Note: the PDK is modified. The flow below ran on ASAP7 with modified .lib files, in which the cells' delays, pin capacitances and power were randomly rescaled. The results are therefore not those of the original ASAP7. The other PDK files (.lef, .gds, wire RC) are unchanged.

===== config.mk =====
export PLATFORM = asap7
export DESIGN_NAME = addac_bist
export DESIGN_NICKNAME = d
export VERILOG_FILES = /design/src/rtl/addac_bist.sv
export SDC_FILE = /design/constraint.sdc
export NUM_CORES = 1
export LEC_CHECK = 0
export BUFFER_PORTS_ARGS = -buffer_cell BUFx3_ASAP7_75t_R
export CAP_MARGIN = 10
export CORE_MARGIN = 2.5
export CORE_UTILIZATION = 38
export CORNER = WC
export CTS_CLUSTER_DIAMETER = 25
export DETAILED_ROUTE_END_ITERATION = 10
export PLACE_DENSITY = 0.51
export REMOVE_ABC_BUFFERS = 1
export SLEW_MARGIN = 25
export SYNTH_ARGS = -nofsm -noshare
export SYNTH_HDL_FRONTEND = slang
export SYNTH_SLANG_ARGS = --single-unit
export TNS_END_PERCENT = 50
export WC_NLDM_LIB_FILES = /design/modified/asap7sc7p5t_AO_RVT_SS_nldm_211120.lib /design/modified/asap7sc7p5t_INVBUF_RVT_SS_nldm_220122.lib /design/modified/asap7sc7p5t_OA_RVT_SS_nldm_211120.lib /design/modified/asap7sc7p5t_SIMPLE_RVT_SS_nldm_211120.lib /design/modified/asap7sc7p5t_SEQ_RVT_SS_nldm_220123.lib

===== constraint.sdc =====
# times in ps, capacitances in fF
create_clock -name clk -period 1980 [get_ports clk]
set_input_delay 99 -clock clk [delete_from_list [all_inputs] [get_ports clk]]
set_output_delay 99 -clock clk [all_outputs]
set_load 1 [all_outputs]

===== src/rtl/addac_bist.sv =====
// addac_bist: on-chip self-test sequencer for the combinational addac block.
//
// Plays a DEPTH-entry table of 7-bit vectors {a,b,c,d,e,saida1,saida2} into
// addac and checks its two outputs one clock period after each drive. The
// mismatch count, the index of the first failure, and pass/done status are
// reported.
//
// Ports
//   clk        in   system clock, rising edge
//   reset      in   asynchronous, active-high
//   start      in   begin a run (accepted in IDLE or DONE only)
//   vec_we     in   table write enable (ignored while a run is active)
//   vec_waddr  in   table write index
//   vec_wdata  in   table write data {a,b,c,d,e,saida1,saida2}
//   dut_in     out  registered {a,b,c,d,e} to addac
//   saida1     in   addac output 1
//   saida2     in   addac output 2
//   busy       out  run in progress (DRIVE or SAMPLE)
//   done       out  run finished, results stable
//   pass       out  done with zero mismatches
//   err_count  out  saturating mismatch count
//   fail_seen  out  at least one mismatch in the current/last run
//   first_fail out  index of first mismatching vector
//
//   state  | meaning
//   IDLE   | waiting for start, table writable
//   DRIVE  | load dut_in/expected bits from table[idx]
//   SAMPLE | addac has settled; compare outputs, advance idx
//   DONE   | results held, table writable, start reruns

module addac_bist #(
  parameter int DEPTH = 32,
  parameter int AW    = 5,
  parameter int ERRW  = 8
) (
  input  logic            clk,
  input  logic            reset,
  input  logic            start,
  input  logic            vec_we,
  input  logic [AW-1:0]   vec_waddr,
  input  logic [6:0]      vec_wdata,
  output logic [4:0]      dut_in,
  input  logic            saida1,
  input  logic            saida2,
  output logic            busy,
  output logic            done,
  output logic            pass,
  output logic [ERRW-1:0] err_count,
  output logic            fail_seen,
  output logic [AW-1:0]   first_fail
);

  typedef enum logic [1:0] {
    IDLE   = 2'd0,
    DRIVE  = 2'd1,
    SAMPLE = 2'd2,
    DONE   = 2'd3
  } state_t;

  state_t          state_q, state_d;
  logic [AW-1:0]   idx_q, idx_d;
  logic [1:0]      exp_q, exp_d;
  logic [4:0]      dut_in_q, dut_in_d;
  logic [ERRW-1:0] err_q, err_d;
  logic            fail_seen_q, fail_seen_d;
  logic [AW-1:0]   first_fail_q, first_fail_d;

  logic [6:0]      table_q [DEPTH];
  logic [6:0]      rd_vec;
  logic            tbl_wr;
  logic            mismatch;

  // Table is writable only while no run is using it; not reset so a
  // reset mid-run keeps the loaded vectors.
  assign tbl_wr = vec_we && ((state_q == IDLE) || (state_q == DONE));

  always_ff @(posedge clk) begin
    if (tbl_wr) begin
      table_q[vec_waddr] <= vec_wdata;
    end
  end

  assign rd_vec = table_q[idx_q];

  // 4-state compare so X/Z from addac is reported as a failure.
  assign mismatch = ({saida1, saida2} !== exp_q);

  always_ff @(posedge clk or posedge reset) begin
    if (reset) begin
      state_q      <= IDLE;
      idx_q        <= '0;
      exp_q        <= '0;
      dut_in_q     <= '0;
      err_q        <= '0;
      fail_seen_q  <= 1'b0;
      first_fail_q <= '0;
    end else begin
      state_q      <= state_d;
      idx_q        <= idx_d;
      exp_q        <= exp_d;
      dut_in_q     <= dut_in_d;
      err_q        <= err_d;
      fail_seen_q  <= fail_seen_d;
      first_fail_q <= first_fail_d;
    end
  end

  always_comb begin
    state_d      = state_q;
    idx_d        = idx_q;
    exp_d        = exp_q;
    dut_in_d     = dut_in_q;
    err_d        = err_q;
    fail_seen_d  = fail_seen_q;
    first_fail_d = first_fail_q;

    case (state_q)
      IDLE, DONE: begin
        if (start) begin
          idx_d        = '0;
          err_d        = '0;
          fail_seen_d  = 1'b0;
          first_fail_d = '0;
          state_d      = DRIVE;
        end
      end
      DRIVE: begin
        dut_in_d = rd_vec[6:2];
        exp_d    = rd_vec[1:0];
        state_d  = SAMPLE;
      end
      SAMPLE: begin
        if (mismatch) begin
          if (err_q != {ERRW{1'b1}}) begin
            err_d = err_q + ERRW'(1);
          end
          if (!fail_seen_q) begin
            fail_seen_d  = 1'b1;
            first_fail_d = idx_q;
          end
        end
        if (idx_q == AW'(DEPTH - 1)) begin
          state_d = DONE;
        end else begin
          idx_d   = idx_q + AW'(1);
          state_d = DRIVE;
        end
      end
      default: state_d = IDLE;
    endcase
  end

  assign dut_in     = dut_in_q;
  assign busy       = (state_q == DRIVE) || (state_q == SAMPLE);
  assign done       = (state_q == DONE);
  assign pass       = (state_q == DONE) && (err_q == '0);
  assign err_count  = err_q;
  assign fail_seen  = fail_seen_q;
  assign first_fail = first_fail_q;

endmodule


===== asap7_excerpts/config.mk =====
# Some lines of asap7/config.mk
# A value set with ?= is a default, which the design's own settings replace.
export DONT_USE_CELLS          = *x1p*_ASAP7* *xp*_ASAP7*
export DONT_USE_CELLS          += SDF* ICG*
export PLACE_DENSITY ?= 0.60
export MIN_ROUTING_LAYER       ?= M2
export MIN_CLK_ROUTING_LAYER   ?= M4
export MAX_ROUTING_LAYER       ?= M7

===== asap7_excerpts/tech.lef =====
# Some lines of asap7/lef/asap7_tech_1x_201209.lef
LAYER M2
  TYPE ROUTING ;
  DIRECTION HORIZONTAL ;
  WIDTH 0.018 ;
  PITCH 0.045 0.036 ;
END M2
LAYER M3
  TYPE ROUTING ;
  DIRECTION VERTICAL ;
  PITCH 0.036 ;
  WIDTH 0.018 ;
END M3
LAYER M4
  TYPE ROUTING ;
  DIRECTION HORIZONTAL ;
  PITCH 0.048 ;
  WIDTH 0.024 ;
END M4
LAYER M5
  TYPE ROUTING ;
  DIRECTION VERTICAL ;
  PITCH 0.048 ;
  WIDTH 0.024 ;
END M5
LAYER M6
  TYPE ROUTING ;
  DIRECTION HORIZONTAL ;
  PITCH 0.064 ;
  WIDTH 0.032 ;
END M6
LAYER M7
  TYPE ROUTING ;
  DIRECTION VERTICAL ;
  PITCH 0.064 ;
  WIDTH 0.032 ;
  TYPE ROUTING ;
  DIRECTION VERTICAL ;
END M7
# Some lines of asap7/lef/asap7sc7p5t_28_R_1x_220121a.lef
SITE asap7sc7p5t
  CLASS CORE ;
  SIZE 0.054 BY 0.270 ;
END asap7sc7p5t

===== asap7_excerpts/setRC.tcl =====
# Some lines of asap7/setRC.tcl
# kohm/um and fF/um, for estimates until the routed wires are extracted.
set_layer_rc -layer M2 -resistance 4.62311E-02 -capacitance 1.84542E-01
set_layer_rc -layer M3 -resistance 3.63251E-02 -capacitance 1.53955E-01
set_layer_rc -layer M4 -resistance 2.03083E-02 -capacitance 1.89434E-01
set_layer_rc -layer M5 -resistance 1.93005E-02 -capacitance 1.71593E-01
set_layer_rc -layer M6 -resistance 1.18619E-02 -capacitance 1.76146E-01
set_layer_rc -layer M7 -resistance 1.25311E-02 -capacitance 1.47030E-01
set_wire_rc -signal -resistance 3.23151E-02 -capacitance 1.73323E-01
set_wire_rc -clock -resistance 5.13971E-02 -capacitance 1.44549E-01

===== asap7_excerpts/modified/cells.lib =====
/* Modified .lib (not the original ASAP7 values) */
/* Excerpt of the modified library that the flow read. Cells: for some kinds of gate, the type with
   the most instances after synthesis of run 1. It also covers part of the worst setup path after
   synthesis of run 1. Some of that path's arcs have their delay table, with only the index points
   near the path's slews and loads. Where several tables fit an arc's edges, the slowest sets its
   delay; tables that set no delay on this path are left out. Further tables are examples, with
   their first few index points only. All files have the units and conditions of the first. Other
   cells, attributes and tables are omitted. */
/* /design/modified/asap7sc7p5t_AO_RVT_SS_nldm_211120.lib (modified) */
library (asap7sc7p5t_AO_RVT_SS_nldm_211120) {
  delay_model : table_lookup;
  capacitive_load_unit (1,ff);
  leakage_power_unit : "1pW";
  time_unit : "1ps";
  voltage_unit : "1V";
  nom_voltage : 0.63;
  lu_table_template (delay_template_7x7_x1) {
    variable_1 : input_net_transition;
    variable_2 : total_output_net_capacitance;
  }
  power_lut_template (power_template_7x7_x1) {
    variable_1 : input_transition_time;
    variable_2 : total_output_net_capacitance;
  }
  cell (AO21x1_ASAP7_75t_R) {
    area : 0.08748;
    leakage_power () {
      value : 1866.82;
    }
    pin (Y) {
      direction : output;
      function : "(A1 * A2) + (B)";
      internal_power () {
        related_pin : "B";
        when : "(!A1 * !A2)";
        rise_power (power_template_7x7_x1) {
          index_1 ("5, 10, 20");
          index_2 ("0.72, 1.44, 2.88");
          values ( \
            "0.0685309, 0.0707791, 0.0724972", \
            "0.0665458, 0.068881, 0.0707614", \
            "0.062896, 0.0649621, 0.0673016" \
          );
        }
      }
    }
    pin (A1) {
      direction : input;
      capacitance : 0.725453;
    }
    pin (A2) {
      direction : input;
      capacitance : 0.744835;
    }
    pin (B) {
      direction : input;
      capacitance : 0.746089;
    }
  }
  cell (AOI211x1_ASAP7_75t_R) {
    area : 0.17496;
    pin (Y) {
      direction : output;
      function : "(!A1 * !B * !C) + (!A2 * !B * !C)";
      timing () {
        related_pin : "A1";
        timing_sense : negative_unate;
        timing_type : combinational;
        cell_fall (delay_template_7x7_x1) {
          index_1 ("40, 80");
          index_2 ("5.76, 11.52, 23.04");
          values ( \
            "70.9706, 119.296, 215.736", \
            "80.9339, 129.18, 225.912" \
          );
        }
      }
    }
    pin (A1) {
      direction : input;
      capacitance : 1.07263;
    }
    pin (A2) {
      direction : input;
      capacitance : 1.18844;
    }
    pin (B) {
      direction : input;
      capacitance : 1.15636;
    }
    pin (C) {
      direction : input;
      capacitance : 1.27522;
    }
  }
}
/* /design/modified/asap7sc7p5t_INVBUF_RVT_SS_nldm_220122.lib (modified) */
library (asap7sc7p5t_INVBUF_RVT_SS_nldm_211120) {
  lu_table_template (delay_template_7x7_x1) {
    variable_1 : input_net_transition;
    variable_2 : total_output_net_capacitance;
  }
  cell (BUFx2_ASAP7_75t_R) {
    area : 0.0729;
    leakage_power () {
      value : 1716.17;
    }
    pin (Y) {
      direction : output;
      function : "A";
      timing () {
        related_pin : "A";
        timing_sense : positive_unate;
        timing_type : combinational;
        cell_rise (delay_template_7x7_x1) {
          index_1 ("5, 10");
          index_2 ("1.44, 2.88");
          values ( \
            "24.163, 29.4078", \
            "26.0412, 31.3093" \
          );
        }
      }
    }
    pin (A) {
      direction : input;
      capacitance : 0.481175;
    }
  }
  cell (INVx1_ASAP7_75t_R) {
    area : 0.04374;
    leakage_power () {
      value : 883.947;
    }
    pin (Y) {
      direction : output;
      function : "!A";
      timing () {
        related_pin : "A";
        timing_sense : negative_unate;
        timing_type : combinational;
        cell_rise (delay_template_7x7_x1) {
          index_1 ("5, 10");
          index_2 ("0.72, 1.44, 2.88");
          values ( \
            "9.53859, 14.0384, 22.9236", \
            "11.2373, 15.7681, 24.6635" \
          );
        }
      }
    }
    pin (A) {
      direction : input;
      capacitance : 0.71767;
    }
  }
}
/* /design/modified/asap7sc7p5t_OA_RVT_SS_nldm_211120.lib (modified) */
library (asap7sc7p5t_OA_RVT_SS_nldm_211120) {
  lu_table_template (delay_template_7x7_x1) {
    variable_1 : input_net_transition;
    variable_2 : total_output_net_capacitance;
  }
  cell (OA211x2_ASAP7_75t_R) {
    area : 0.11664;
    leakage_power () {
      value : 3748.68;
    }
    pin (Y) {
      direction : output;
      function : "(A1 * B * C) + (A2 * B * C)";
      timing () {
        related_pin : "A1";
        timing_sense : positive_unate;
        timing_type : combinational;
        cell_rise (delay_template_7x7_x1) {
          index_1 ("5, 10, 20");
          index_2 ("1.44, 2.88, 5.76");
          values ( \
            "45.779, 53.6737, 66.8887", \
            "47.4579, 55.3332, 68.5642", \
            "51.0411, 58.9393, 72.1472" \
          );
        }
      }
    }
    pin (A1) {
      direction : input;
      capacitance : 0.597324;
    }
    pin (A2) {
      direction : input;
      capacitance : 0.635452;
    }
    pin (B) {
      direction : input;
      capacitance : 0.481723;
    }
    pin (C) {
      direction : input;
      capacitance : 0.495206;
    }
  }
}
/* /design/modified/asap7sc7p5t_SIMPLE_RVT_SS_nldm_211120.lib (modified) */
library (asap7sc7p5t_SIMPLE_RVT_SS_nldm_211120) {
  lu_table_template (delay_template_7x7_x1) {
    variable_1 : input_net_transition;
    variable_2 : total_output_net_capacitance;
  }
  power_lut_template (power_template_7x7_x1) {
    variable_1 : input_transition_time;
    variable_2 : total_output_net_capacitance;
  }
  cell (AND2x2_ASAP7_75t_R) {
    area : 0.08748;
    leakage_power () {
      value : 3139.26;
    }
    pin (Y) {
      direction : output;
      function : "(A * B)";
    }
    pin (A) {
      direction : input;
      capacitance : 0.622019;
    }
    pin (B) {
      direction : input;
      capacitance : 0.681639;
    }
  }
  cell (AND2x4_ASAP7_75t_R) {
    area : 0.1458;
    pin (Y) {
      direction : output;
      function : "(A * B)";
      timing () {
        related_pin : "B";
        timing_sense : positive_unate;
        timing_type : combinational;
        cell_rise (delay_template_7x7_x1) {
          index_1 ("20, 40");
          index_2 ("2.88, 5.76");
          values ( \
            "40.9029, 48.1317", \
            "48.8504, 56.0651" \
          );
        }
      }
    }
    pin (A) {
      direction : input;
      capacitance : 1.32441;
    }
    pin (B) {
      direction : input;
      capacitance : 1.27167;
    }
  }
  cell (AND5x1_ASAP7_75t_R) {
    area : 0.11664;
    pin (Y) {
      direction : output;
      function : "(A * B * C * D * E)";
      timing () {
        related_pin : "E";
        timing_sense : positive_unate;
        timing_type : combinational;
        cell_rise (delay_template_7x7_x1) {
          index_1 ("80, 160");
          index_2 ("5.76, 11.52, 23.04");
          values ( \
            "133.612, 182.381, 277.746", \
            "144.24, 193.506, 288.97" \
          );
        }
      }
    }
    pin (A) {
      direction : input;
      capacitance : 0.668623;
    }
    pin (B) {
      direction : input;
      capacitance : 0.60199;
    }
    pin (C) {
      direction : input;
      capacitance : 0.600149;
    }
    pin (D) {
      direction : input;
      capacitance : 0.599749;
    }
    pin (E) {
      direction : input;
      capacitance : 0.652597;
    }
  }
  cell (MAJx2_ASAP7_75t_R) {
    area : 0.13122;
    leakage_power () {
      value : 3928.35;
    }
    pin (Y) {
      direction : output;
      function : "(A * B) + (A * C) + (B * C)";
      timing () {
        related_pin : "A";
        timing_sense : positive_unate;
        timing_type : combinational;
        cell_rise (delay_template_7x7_x1) {
          index_1 ("5, 10, 20");
          index_2 ("1.44, 2.88, 5.76");
          values ( \
            "31.0758, 36.8475, 46.8424", \
            "32.5707, 38.3263, 48.3334", \
            "35.7038, 41.4468, 51.4349" \
          );
        }
      }
    }
    pin (A) {
      direction : input;
      capacitance : 0.578115;
    }
    pin (B) {
      direction : input;
      capacitance : 1.08808;
    }
    pin (C) {
      direction : input;
      capacitance : 0.917926;
    }
  }
  cell (NAND2x1_ASAP7_75t_R) {
    area : 0.08748;
    leakage_power () {
      value : 856.716;
    }
    pin (Y) {
      direction : output;
      function : "(!A) + (!B)";
      timing () {
        related_pin : "B";
        timing_sense : negative_unate;
        timing_type : combinational;
        cell_rise (delay_template_7x7_x1) {
          index_1 ("80, 160");
          index_2 ("2.88, 5.76, 11.52");
          values ( \
            "68.4132, 94.6196, 142.401", \
            "92.9933, 128.939, 182.468" \
          );
        }
      }
    }
    pin (A) {
      direction : input;
      capacitance : 1.18387;
    }
    pin (B) {
      direction : input;
      capacitance : 1.18329;
    }
  }
  cell (NOR2x1_ASAP7_75t_R) {
    area : 0.08748;
    leakage_power () {
      value : 2218.15;
    }
    pin (Y) {
      direction : output;
      function : "(!A * !B)";
      internal_power () {
        related_pin : "B";
        rise_power (power_template_7x7_x1) {
          index_1 ("5, 10");
          index_2 ("0.72, 1.44, 2.88");
          values ( \
            "0.196969, 0.199836, 0.20141", \
            "0.191688, 0.195127, 0.198003" \
          );
        }
      }
    }
    pin (A) {
      direction : input;
      capacitance : 1.30688;
    }
    pin (B) {
      direction : input;
      capacitance : 1.32836;
    }
  }
  cell (NOR2x2_ASAP7_75t_R) {
    area : 0.1458;
    pin (Y) {
      direction : output;
      function : "(!A * !B)";
      timing () {
        related_pin : "B";
        timing_sense : negative_unate;
        timing_type : combinational;
        cell_rise (delay_template_7x7_x1) {
          index_1 ("80, 160");
          index_2 ("2.88, 5.76");
          values ( \
            "59.4782, 83.01", \
            "74.2317, 105.86" \
          );
        }
      }
    }
    pin (A) {
      direction : input;
      capacitance : 2.51608;
    }
    pin (B) {
      direction : input;
      capacitance : 2.67884;
    }
  }
  cell (OR3x1_ASAP7_75t_R) {
    area : 0.08748;
    leakage_power () {
      value : 2163.13;
    }
    pin (Y) {
      direction : output;
      function : "(A) + (B) + (C)";
      timing () {
        related_pin : "A";
        timing_sense : positive_unate;
        timing_type : combinational;
        cell_rise (delay_template_7x7_x1) {
          index_1 ("5, 10");
          index_2 ("0.72, 1.44, 2.88");
          values ( \
            "18.2883, 22.9213, 31.7993", \
            "19.9462, 24.6021, 33.5218" \
          );
        }
      }
    }
    pin (A) {
      direction : input;
      capacitance : 0.659015;
    }
    pin (B) {
      direction : input;
      capacitance : 0.613084;
    }
    pin (C) {
      direction : input;
      capacitance : 0.613709;
    }
  }
  cell (TIEHIx1_ASAP7_75t_R) {
    area : 0.04374;
    leakage_power () {
      value : 1.06081;
    }
    pin (H) {
      direction : output;
      function : "1";
    }
  }
  cell (XNOR2x2_ASAP7_75t_R) {
    area : 0.16038;
    leakage_power () {
      value : 4854.34;
    }
    pin (Y) {
      direction : output;
      function : "(A * B) + (!A * !B)";
      timing () {
        related_pin : "B";
        timing_sense : positive_unate;
        timing_type : combinational;
        when : "A";
        cell_rise (delay_template_7x7_x1) {
          index_1 ("80, 160");
          index_2 ("1.44, 2.88");
          values ( \
            "69.1485, 76.7501", \
            "88.2144, 96.1874" \
          );
        }
      }
    }
    pin (A) {
      direction : input;
      capacitance : 0.947301;
    }
    pin (B) {
      direction : input;
      capacitance : 0.901731;
    }
  }
}
/* /design/modified/asap7sc7p5t_SEQ_RVT_SS_nldm_220123.lib (modified) */
library (asap7sc7p5t_SEQ_RVT_SS_nldm_220123) {
  lu_table_template (delay_template_7x7) {
    variable_1 : input_net_transition;
    variable_2 : total_output_net_capacitance;
  }
  power_lut_template (passive_power_template_7x1) {
    variable_1 : input_transition_time;
  }
  cell (DFFASRHQNx1_ASAP7_75t_R) {
    area : 0.37908;
    pin (QN) {
      direction : output;
      function : "IQN";
      timing () {
        related_pin : "CLK";
        timing_sense : non_unate;
        timing_type : rising_edge;
        cell_fall (delay_template_7x7) {
          index_1 ("5, 10, 20");
          index_2 ("2.88, 5.76");
          values ( \
            "189.087, 226.488", \
            "192.465, 229.841", \
            "199.168, 236.56" \
          );
        }
      }
    }
    pin (CLK) {
      direction : input;
      capacitance : 0.407943;
    }
    pin (D) {
      direction : input;
      capacitance : 0.496142;
    }
    pin (RESETN) {
      direction : input;
      capacitance : 0.661783;
    }
    pin (SETN) {
      direction : input;
      capacitance : 0.964825;
    }
    ff (IQN,IQNN) {
      clear : "!SETN";
      clocked_on : "CLK";
      next_state : "!D";
      preset : "!RESETN";
    }
  }
  cell (DFFHQNx1_ASAP7_75t_R) {
    area : 0.2916;
    leakage_power () {
      value : 5383.49;
    }
    pin (QN) {
      direction : output;
      function : "IQN";
    }
    pin (CLK) {
      direction : input;
      capacitance : 0.41984;
      internal_power () {
        when : "(!D * !QN)";
        fall_power (passive_power_template_7x1) {
          index_1 ("5, 10");
          values ( \
            "0.288833, 0.287487" \
          );
        }
      }
    }
    pin (D) {
      direction : input;
      capacitance : 0.493242;
    }
    ff (IQN,IQNN) {
      clocked_on : "CLK";
      next_state : "!D";
    }
  }
}

The following results are with the modified .lib, not the original.
### Yosys cells after proc, flatten, opt, wreduce, memory -nomap -nowiden

Memories as Yosys holds them, arrays and structs flattened. A register that Yosys moved wholly into a read port is not among the register bits.
Index checks and enable logic that the tools add are counted.

* register bits: 21
* latch bits: 0
* RAM bits: 224
* ROM bits: 0
* bits of input ports: 18
* output and inout bits: 22
* memories kept: 1

Memory list
* table_q: words 32, width 7, rd ports 1, clocked after Yosys merged registers in 1, write ports 1, RTL line 68 `logic [6:0] table_q [DEPTH];`

* add/sub/neg operators: 2
* multipliers: 0
* divide/modulo/power cells: 0
* $lt $le $gt $ge: 0
* eq/ne operators: 11
* shift-type cells: 0
* muxes and demuxes: 18
* bitwise operators: 0
* reductions and logical operators: 12

Operators with widths (count)
* $mux 8: 3
* $mux 5: 4
* $pmux 5 s2: 2
* $pmux 8 s2: 1
* $ne 2x2->1 const B: 5
* $add 8x1->8 const B: 1
* $logic_not 8->1: 1
* $ne 8x8->1 const B: 1
* $reduce_and 4->1: 2
* $pmux 2 s3: 1
* $reduce_and 3->1: 2
* $add 5x1->5 const B: 1
* $eq 5x5->1 const B: 1
* $eq 2x2->1 const B: 2
* $mux 1: 4
* $mux 2: 2
* $eq 2x1->1 const B: 1
* $logic_and 1x1->1: 2
* $logic_not 2->1: 1
* $logic_or 1x1->1: 2
* $nex 2x2->1: 1
* $pmux 1 s2: 1
* $reduce_bool 2->1: 1
* $reduce_or 2->1: 1

### Longest topological paths before layout

Gate-level depths: netlist of run 1.

* depth after elaboration: 5
* mapped depth: 10
* gate-level depth less buffers: 7

### Worst setup path before layout of run 1

No wires, ideal clock.

* path kind: flip-flop to flip-flop
* start: register err_q[1], in the netlist err_count[1]
* end: register err_q[2], in the netlist err_count[2]
* setup time: 62.7 ps
* arrival: 670.5 ps
* required time: 1917.3 ps
* setup slack: 1246.8 ps
* cell stages (with the launch flop): 7
* buffers on the path: 0
* cell sequence: DFFASRHQNx1 NOR2x2 AND5x1 AOI211x1 NAND2x1 XNOR2x2 AND2x4

* word-level cells in the longest chain between the ends: 4
* elaborated cells between the ends (all ways): 7
* classes of those cells: 1 x add/sub; 2 x eq/ne; 3 x mux; 1 x reduce/logical

RTL lines
* start, declared: RTL line 64 `logic [ERRW-1:0] err_q, err_d;`
* start signal, assigned: RTL line 102 `err_q <= err_d;`
* $add 8x1->8: RTL line 135 `err_d = err_q + ERRW'(1);`
* $mux 8: RTL line 134 `if (err_q != {ERRW{1'b1}}) begin`
* $mux 8: RTL line 133 `if (mismatch) begin`
* $pmux 8 s2: RTL line 117 `case (state_q)`

Several ways; a longest one is shown, not always the timed one. The select of a mux whose other input is x is not followed.
A chain may end at the register's enable or synchronous reset.

### Worst setup path in the final report of run 1

* start: register state_q[1]
* end: memory table_q[31][5]

* word-level cells in the longest chain between the ends: 5
* elaborated cells between the ends (all ways): 6
* classes of those cells: 1 x eq/ne; 2 x mux; 3 x reduce/logical

RTL lines
* start, declared: RTL line 60 `state_t state_q, state_d;`
* start signal, assigned: RTL line 98 `state_q <= state_d;`
* $eq 2x2->1 or $logic_not 2->1 (tied branches): RTL line 75 `assign tbl_wr = vec_we && ((state_q == IDLE) || (state_q == DONE));`
* $logic_or 1x1->1 (*): RTL line 75
* $logic_and 1x1->1 (*): RTL line 75
* $mux 1 (*): RTL line 78 `if (tbl_wr) begin`
* $mux 1 (implied by the code) (*): RTL line 79 `table_q[vec_waddr] <= vec_wdata;`
* end, declared: RTL line 68

Mark *: on every way between the ends. The rest lies on a longest branch, timed or not.

### Use of the excerpt's cells after synthesis of run 1

Instances and area
* AO21x1: count 245, total area 21.433 µm²
* DFFHQNx1: count 224, total area 65.318 µm²
* NOR2x1: count 182, total area 15.921 µm²
* NAND2x1: count 125, total area 10.935 µm²
* INVx1: count 111, total area 4.855 µm²
* BUFx2: count 81, total area 5.905 µm²
* OA211x2: count 76, total area 8.865 µm²
* AND2x2: count 57, total area 4.986 µm²
* OR3x1: count 48, total area 4.199 µm²
* DFFASRHQNx1: count 28, total area 10.614 µm²
* AND2x4: count 11, total area 1.604 µm²
* NOR2x2: count 9, total area 1.312 µm²
* AOI211x1: count 5, total area 0.875 µm²
* AND5x1: count 4, total area 0.467 µm²
* XNOR2x2: count 2, total area 0.321 µm²
* MAJx2: count 1, total area 0.131 µm²
* TIEHIx1: count 1, total area 0.044 µm²
* types not in the excerpt (21): count 170, total area 18.240 µm²
* total: count 1380, total area 176.024 µm²

### Worst setup path after synthesis of run 1, arc by arc

No wires, ideal clock.

* path kind: flip-flop to flip-flop
* clock arrival at the launching flip-flop: 0.0 ps

Arcs
* DFFASRHQNx1: pins CLK -> QN, edge in and out rise -> fall, input slew 0.0 ps, fanout 4, load capacitance 4.68 fF, arc delay 209.1 ps
* NOR2x2: pins B -> Y, edge in and out fall -> rise, input slew 140.0 ps, fanout 4, load capacitance 3.25 fF, arc delay 74.3 ps
* AND5x1: pins E -> Y, edge in and out rise -> rise, input slew 103.3 ps, fanout 2, load capacitance 2.25 fF, arc delay 106.9 ps
* AOI211x1: pins A1 -> Y, edge in and out rise -> fall, input slew 61.2 ps, fanout 6, load capacitance 6.16 fF, arc delay 79.6 ps
* NAND2x1: pins B -> Y, edge in and out fall -> rise, input slew 126.3 ps, fanout 4, load capacitance 3.41 fF, arc delay 88.5 ps
* XNOR2x2: pins B -> Y, edge in and out rise -> rise, input slew 105.6 ps, fanout 1, load capacitance 1.27 fF, arc delay 74.3 ps
* AND2x4: pins B -> Y, edge in and out rise -> rise, input slew 27.0 ps, fanout 1, load capacitance 0.50 fF, arc delay 37.7 ps

* arrival: 670.5 ps
* required time: 1917.3 ps
* setup slack: 1246.8 ps

The following results are with the modified .lib, not the original.
==> flow_summary_export.csv, run 1 <==
group,metric,value,unit
job,maxCapViolations,0,
layout,drive_gt1_share,24.95,%
timing,period_needed,910.7,ps
route,ant_nets,0,
critical_path,critical_path_class,"flip-flop to flip-flop",
clocking,cts_tree,"built",
logic_synthesis,async_reset_ff_share,11.11,%
layout,fill_cells,2280,
timing,rsz0062_at_grt,"no",
layout,diodes,0,
global_route,m4_usage,1.227,%
route,drtPass1Iterations,3,
layout,nets,1415,
route,wl_m4,240,um
timing,hold_violations,0,
layout,final_cell_area,188.1,um^2
logic_synthesis,ys_seq_area_share,43.14,%
global_route,grt_pass1_vias,10140,
global_route,grt_use_m2,17.48,%
clocking,cts_htree_levels,1,
global_route,overflow,0,
route,routedWlPerCell,2.610,um
die,rows,78,
power_and_ir_drop,power.total,0.4947,mW
critical_path,cp_max_fo,11,
power_and_ir_drop,max-vdd-ir-drop,1.086,mV
route,dr_total_vias,11630,
placement,gp_congestion,0.5524,
die,io_pins,40,
timing,relSlewSlack,27.42,%
global_route,busiest_layer,"M2",
die,core-area,451.5,um^2
global_route,grt_use_m3,13.04,%
logic_synthesis,synth_area_leaders,"DFFHQNx1 37%, AO21x1 12%, NOR2x1 9.0%",
clocking,cts_buffer_depth,3,
layout,synthToLayoutAreaGrowth,6.834,%
route,drc,0,
critical_path,critPathLaunchType,"flip-flop",
timing,worst_pin_slew,232.3,ps
clocking,clock_sinks,252,
logic_synthesis,yosysWarnings,1,
timing,setup_viol,0,
critical_path,crit_path_end_kind,"flip-flop",
logic_synthesis,syn_inst,1380,
logic_synthesis,synth_common_cells,"245 x AO21x1, 224 x DFFHQNx1, 182 x NOR2x1, 125 x NAND2x1, 111 x INVx1",
logic_synthesis,post-synth-top-count-cell,"AO21x1",
route,drt_first_iter_violations,256,
logic_synthesis,syn-cell-area,176.0,um^2
logic_synthesis,synth_top_area_share,37.11,%
critical_path,worst-endpoint-required,2059,ps
timing,max_freq,1098,MHz
clocking,clock_latency,118,ps
layout,regArea,75.93,um^2
route,wl_m2,1882,um
placement,dp_hpwl,2652,um
logic_synthesis,synth.distinct_cells,38,
route,viasPerCell,7.443,
logic_synthesis,synth.ff_latch_count,252,
global_route,grt_usage,6.724,%
status,status,"finished, final reports clean",
power_and_ir_drop,p_leak,3199,nW
logic_synthesis,synth_flop_cell,"DFFHQNx1",
logic_synthesis,synth_area_per_cell,0.1276,um^2
die,die_area,703.4,um^2
global_route,grt_max_degree,84,
clocking,numCtsBuffers,17,
timing,final-max-slew-violation-count,0,
critical_path,arrival,990,ps
die,initial_core_util,38.99,%
clocking,cts_setup_buffers,0,
route,wl_m3,1895,um
power_and_ir_drop,powerDensity,2631,nW/um^2
clocking,path_clk_slew,22,ps
placement,post_dp_cell_area,180.1,um^2
global_route,grt_pass1_wl,6004,um
placement,portBuffers,39,
timing,fin_skew,10.23,ps
die,die_w,26.52,um
logic_synthesis,yosys.area.top_type,"DFFHQNx1",
min_path,hold_class,"input pin to asynchronous set/reset pin",
layout,multi_input_area,86.23,um^2
timing,timing.setup.tns,0,ps
timing,fin_crit_sh,46.00,%
route,wl,4079,um
clocking,cts_root_buf,"BUFx8",
die,die_h,26.52,um
-- metrics by stage --
| step | instances | worst slack, ps | hold slack (ps) | utilization [%] |
|---|---|---|---|---|
| 2_1_floorplan | 1297 | -1341 | 99.15 | - |
| 3_3_place_gp | 1509 | 1060 | 125.8 | 39.39 |
| 3_5_place_dp | 1527 | 1074 | 126.9 | 39.89 |
| 4_1_cts | 1558 | 1077 | 12.96 | 41.40 |
| 5_1_grt | 1563 | 1044 | 12.74 | 41.65 |
| 6_report | 1563 | 1069 | 14.85 | 41.65 |
-- power by group --
part           internal (mW)  switching, mW  leakage (nW)  total, mW
sequential             0.132         0.0437          1360      0.177
combinational          0.111          0.120          1710      0.233
clock                 0.0433         0.0416           129     0.0850
-- routing by layer --
metal	up-vias	part of all wire, %
M7	-	0
M6	0	0
M5	0	1.5
M4	43	5.9
M3	388	46
M2	6637	46
M1	4566	-
-- state kept, by name, summed over array words and instances, names as in the netlist --
signal      count
state_q         2
fail_seen       1
err_count       8
dut_in          5
idx_q           5
first_fail      5
table_q       224
exp_q           2
-- cell type report --
cell class	count	share of cell area, %
multi-input combinational	905	45.85
sequential	252	40.38
timing repair buffer	81	4.512
clock buffer	22	3.318
inverter	112	2.636
tap	156	2.419
tie	28	0.6513
clock inverter	7	0.2326
-- cells in the final DEF, fill, tap and decap left out, types with 8 or more instances in the layout --
cell         count
AND3x1          26
OR2x2           10
OA21x2          61
INVx1          109
AND2x4          11
DFFASRHQNx1     28
OA211x2         76
NOR2x1         182
AO21x1         245
AND2x2          57
NOR2x2           9
OR3x1           48
INVx2            8
BUFx16f         16
TIEHIx1         28
BUFx3           60
DFFHQNx1       224
AOI22x1          9
NAND2x1        125
BUFx6f          13
OAI21x1         10
-- critical path: stages, from the launching register on --
cell         delay (ps)
DFFASRHQNx1         242
XNOR2x1             116
AND3x1               98
AND3x1              153
NAND2x1             145
NAND2x1              59
OA21x2               52
-- cell families (layout without fill, tap and decap cells) --
group                    Yosys count  in the layout  synth area share (%)
AO/OA/AOI/OAI                    417            417                 23.67
XOR/XNOR                           5              5                0.4638
adder cells (fa/ha/maj)            1              1               0.07455
buffers and inverters            222            222                 7.852
flip-flops                       252            252                 43.14
other                              1             28               0.02485
AND/OR/NAND/NOR                  482            482                 24.77
-- final timing paths --
check,from,end,slack [ps],cells after the start
setup / recovery,state_q[1]$_DFFE_PP0P_,table_q[31][5]$_DFFE_PP_,1069,6
hold / removal,reset,first_fail[0]$_DFFE_PP0P_,15,4
setup reg to reg,state_q[1]$_DFFE_PP0P_,table_q[31][5]$_DFFE_PP_,1069,6
hold reg to reg,table_q[28][0]$_DFFE_PP_,table_q[28][0]$_DFFE_PP_,148,2
max in group asynchronous,reset,idx_q[4]$_DFFE_PP0P_,1906,4
min in group clk,vec_wdata[2],table_q[24][2]$_DFFE_PP_,19,2
-- what timing repair did --
action / in CTS / in global routing
setup endpoints to repair: 0 / 0
hold buffers: 2 / 0
hold endpoints to repair: 29 / 0
gates resized for setup: 0 / 0
Note: power is estimated with default switching activity, not from simulation.
==> inputs of run 2 (changes only) <==
Settings changed: ABC_AREA from default to 1.
Clock period 1980 ps to 880 ps, I/O delays scaled along.
The following results are with the modified .lib, not the original.
==> run 2 against run 1 <==
  * Count of clock-buffer cells in the layout rose by 4
  * Cell area rose by 3.0%
  * Sequential share of layout area fell by 1.2 points
  * Register-to-register slack got worse by 940 ps
  * Cell count rose by 4.5%
  * Power rose by 130%
  * Clock skew rose by 0.64 ps
  * Wire length rose by 5.5%
  * Critical path type unchanged
  * Highest routed layer unchanged
==> flow_summary_export.csv, run 2 <==
group,metric,value,unit
logic_synthesis,synth_common_cells,"229 x AO21x1, 224 x DFFHQNx1, 145 x NAND2x1, 130 x INVx1, 110 x AOI21x1",
layout,fill_cells,2412,
clocking,cts_root_buf,"BUFx8",
timing,layout_setup_ws,128.6,ps
logic_synthesis,syn-cell-area,183.5,um^2
timing,worst_pin_slew,230.3,ps
clocking,path_clk_slew,23,ps
layout,synthToLayoutAreaGrowth,5.561,%
logic_synthesis,syn_inst,1449,
route,wl,4305,um
route,drt_first_iter_violations,145,
clocking,cts_resized,0,
layout,regArea,75.93,um^2
die,initial_core_util,38.75,%
logic_synthesis,synth_flop_cell,"DFFHQNx1",
route,ant_nets,0,
timing,final-max-slew-violation-count,0,
timing,rsz0062_at_grt,"no",
power_and_ir_drop,max-vdd-ir-drop,2.466,mV
critical_path,crit_path_top_delay_cell,"DFFASRHQNx1",
critical_path,critical_path_class,"flip-flop to flip-flop",
route,drc,0,
logic_synthesis,async_reset_ff_share,11.11,%
critical_path,critical_path.top_delay_family,"simple AND/OR/NAND/NOR gates",
timing,setup_viol,0,
global_route,grt_pass1_vias,10620,
route,drtPass1Iterations,3,
die,io_pins,40,
placement,gp_congestion,0.5417,
logic_synthesis,synth.ff_latch_count,252,
die,die_w,26.98,um
timing,fin_skew,10.86,ps
power_and_ir_drop,p_leak,3284,nW
critical_path,cp_max_fo,32,
layout,nets,1482,
logic_synthesis,yosysWarnings,1,
layout,largest_reg_flops,224,
timing,fin_crit_sh,85.39,%
logic_synthesis,yosys.area.top_type,"DFFHQNx1",
route,routedWlPerCell,2.636,um
critical_path,cp_common_cell,"OR3x1",
critical_path,crit_path_end_kind,"flip-flop",
critical_path,arrival,826,ps
layout,final_cell_area,193.7,um^2
status,status,"finished, final reports clean",
layout,drive_gt1_share,25.73,%
critical_path,cp_slowest_stage_delay,245,ps
logic_synthesis,post-synth-top-count-cell,"AO21x1",
placement,portBuffers,39,
die,die_h,26.98,um
die,rows,80,
layout,layout_commonest_cell,"AO21x1",
layout,post-route-util,40.91,%
route,dr_total_vias,12120,
timing,period_needed,751.4,ps
logic_synthesis,synth_area_per_cell,0.1267,um^2
timing,hold_violations,0,
job,maxCapViolations,0,
layout,multi_input_area,90.41,um^2
logic_synthesis,synth_area_leaders,"DFFHQNx1 36%, AO21x1 11%, AOI21x1 7.0%",
timing,relSlewSlack,28.04,%
placement,dp_hpwl,2793,um
die,die_area,727.7,um^2
layout,final_cell_mix,"229 x AO21x1, 224 x DFFHQNx1, 145 x NAND2x1",
die,core-area,473.6,um^2
route,viasPerCell,7.424,
clocking,clock_latency,120,ps
min_path,hold_class,"input pin to flip-flop",
critical_path,cp_cell_sequence,"AND2x4 > OR3x1 > BUFx6f > OR3x1 > NAND2x1 > OA21x2",
critical_path,critPathLaunchType,"flip-flop",
power_and_ir_drop,power.total,1.118,mW
power_and_ir_drop,powerDensity,5772,nW/um^2
global_route,grt_pass1_wl,6409,um
critical_path,cp.buffers_inverters,1,
clocking,cts_htree_levels,1,
layout,largest_register,"table_q",
global_route,grt_max_degree,69,
logic_synthesis,synth.distinct_cells,33,
global_route,overflow,0,
placement,pre_cts_slack,144.5,ps
placement,post_dp_cell_area,185.8,um^2
logic_synthesis,synth_top_area_share,35.59,%
clocking,clock_sinks,252,
logic_synthesis,ys_seq_area_share,41.38,%
timing,max_freq,1331,MHz
clocking,cts_tree,"built",
clocking,numCtsBuffers,17,
critical_path,worst-endpoint-required,955,ps
clocking,cts_buffer_depth,3,
global_route,grt_usage,6.931,%
layout,diodes,0,
## run 2: layer usage
| layer | wire (um) | share of wire, % | track usage (%) | up-vias |
|---|---|---|---|---|
| M1 | - | - | - | 4724 |
| M2 | 1952 | 45 | 17.52 | 6901 |
| M3 | 2043 | 47 | 13.83 | 458 |
| M4 | 249 | 5.8 | 1.103 | 40 |
| M5 | 60 | 1.4 | 1.029 | 0 |
| M6 | 0 | 0 | 0 | 0 |
| M7 | 0 | 0 | 0 | - |
## run 2: where the power goes
group | internal [mW] | total [mW] | switching, mW
clock | 0.0956 | 0.186 | 0.0905
combinational | 0.239 | 0.576 | 0.335
sequential | 0.282 | 0.356 | 0.0731
## run 2: timing repair
item	in CTS	in global routing
hold endpoints to repair	51	0
hold buffers	12	0
setup buffers	0	0
## run 2: cells by family (layout without fill, tap and decap cells)
group / after synthesis / in the layout / share of synthesized area, %
AOI/OAI and AO/OA: 515 / 515 / 29.07
xor gates and xnor gates: 5 / 5 / 0.4370
buffers and inverters: 265 / 262 / 9.335
DFF: 252 / 252 / 41.38
other: 1 / 28 / 0.02383
and+or+nand+nor: 411 / 411 / 19.76
## run 2: worst paths after layout
| kind | start | to | slack [ps] | cells past startpoint |
|---|---|---|---|---|
| worst max-delay path | state_q[1]$_DFFE_PP0P_ | table_q[8][1]$_DFFE_PP_ | 129 | 6 |
| worst min-delay path | vec_wdata[3] | table_q[11][3]$_DFFE_PP_ | 5 | 2 |
| worst max register to register | state_q[1]$_DFFE_PP0P_ | table_q[8][1]$_DFFE_PP_ | 129 | 6 |
| worst min register to register | first_fail[4]$_DFFE_PP0P_ | first_fail[4]$_DFFE_PP0P_ | 165 | 2 |
| max in group asynchronous | reset | dut_in[3]$_DFFE_PP0P_ | 816 | 6 |
| min in group asynchronous | reset | first_fail[0]$_DFFE_PP0P_ | 7 | 6 |
## run 2: cell type report
cell class                 instances  area share [%]
multi-input combinational        931           46.67
sequential                       252           39.20
timing repair buffer              79           3.974
inverter                         155           3.801
clock buffer                      26           3.274
tap                              160           2.408
tie                               28          0.6322
clock inverter                     2         0.04516
## run 2: worst reg2reg max path, delay by kind of cell, from the launching register on
family                 cells  stage delay, ps
DFF                        1             245
buffers and inverters      1              45
and+or+nand+nor            4             367
AOI/OAI and AO/OA          1              51
## run 2: metrics by stage
step | TNS (ps) | hold WS, ps | std cells
6_report | 0 | 5.176 | 1633
5_1_grt | 0 | 7.044 | 1633
4_1_cts | 0 | 4.423 | 1631
3_5_place_dp | 0 | 70.19 | 1591
3_3_place_gp | 0 | 69.65 | 1589
2_1_floorplan | -20625 | 39.65 | 1366
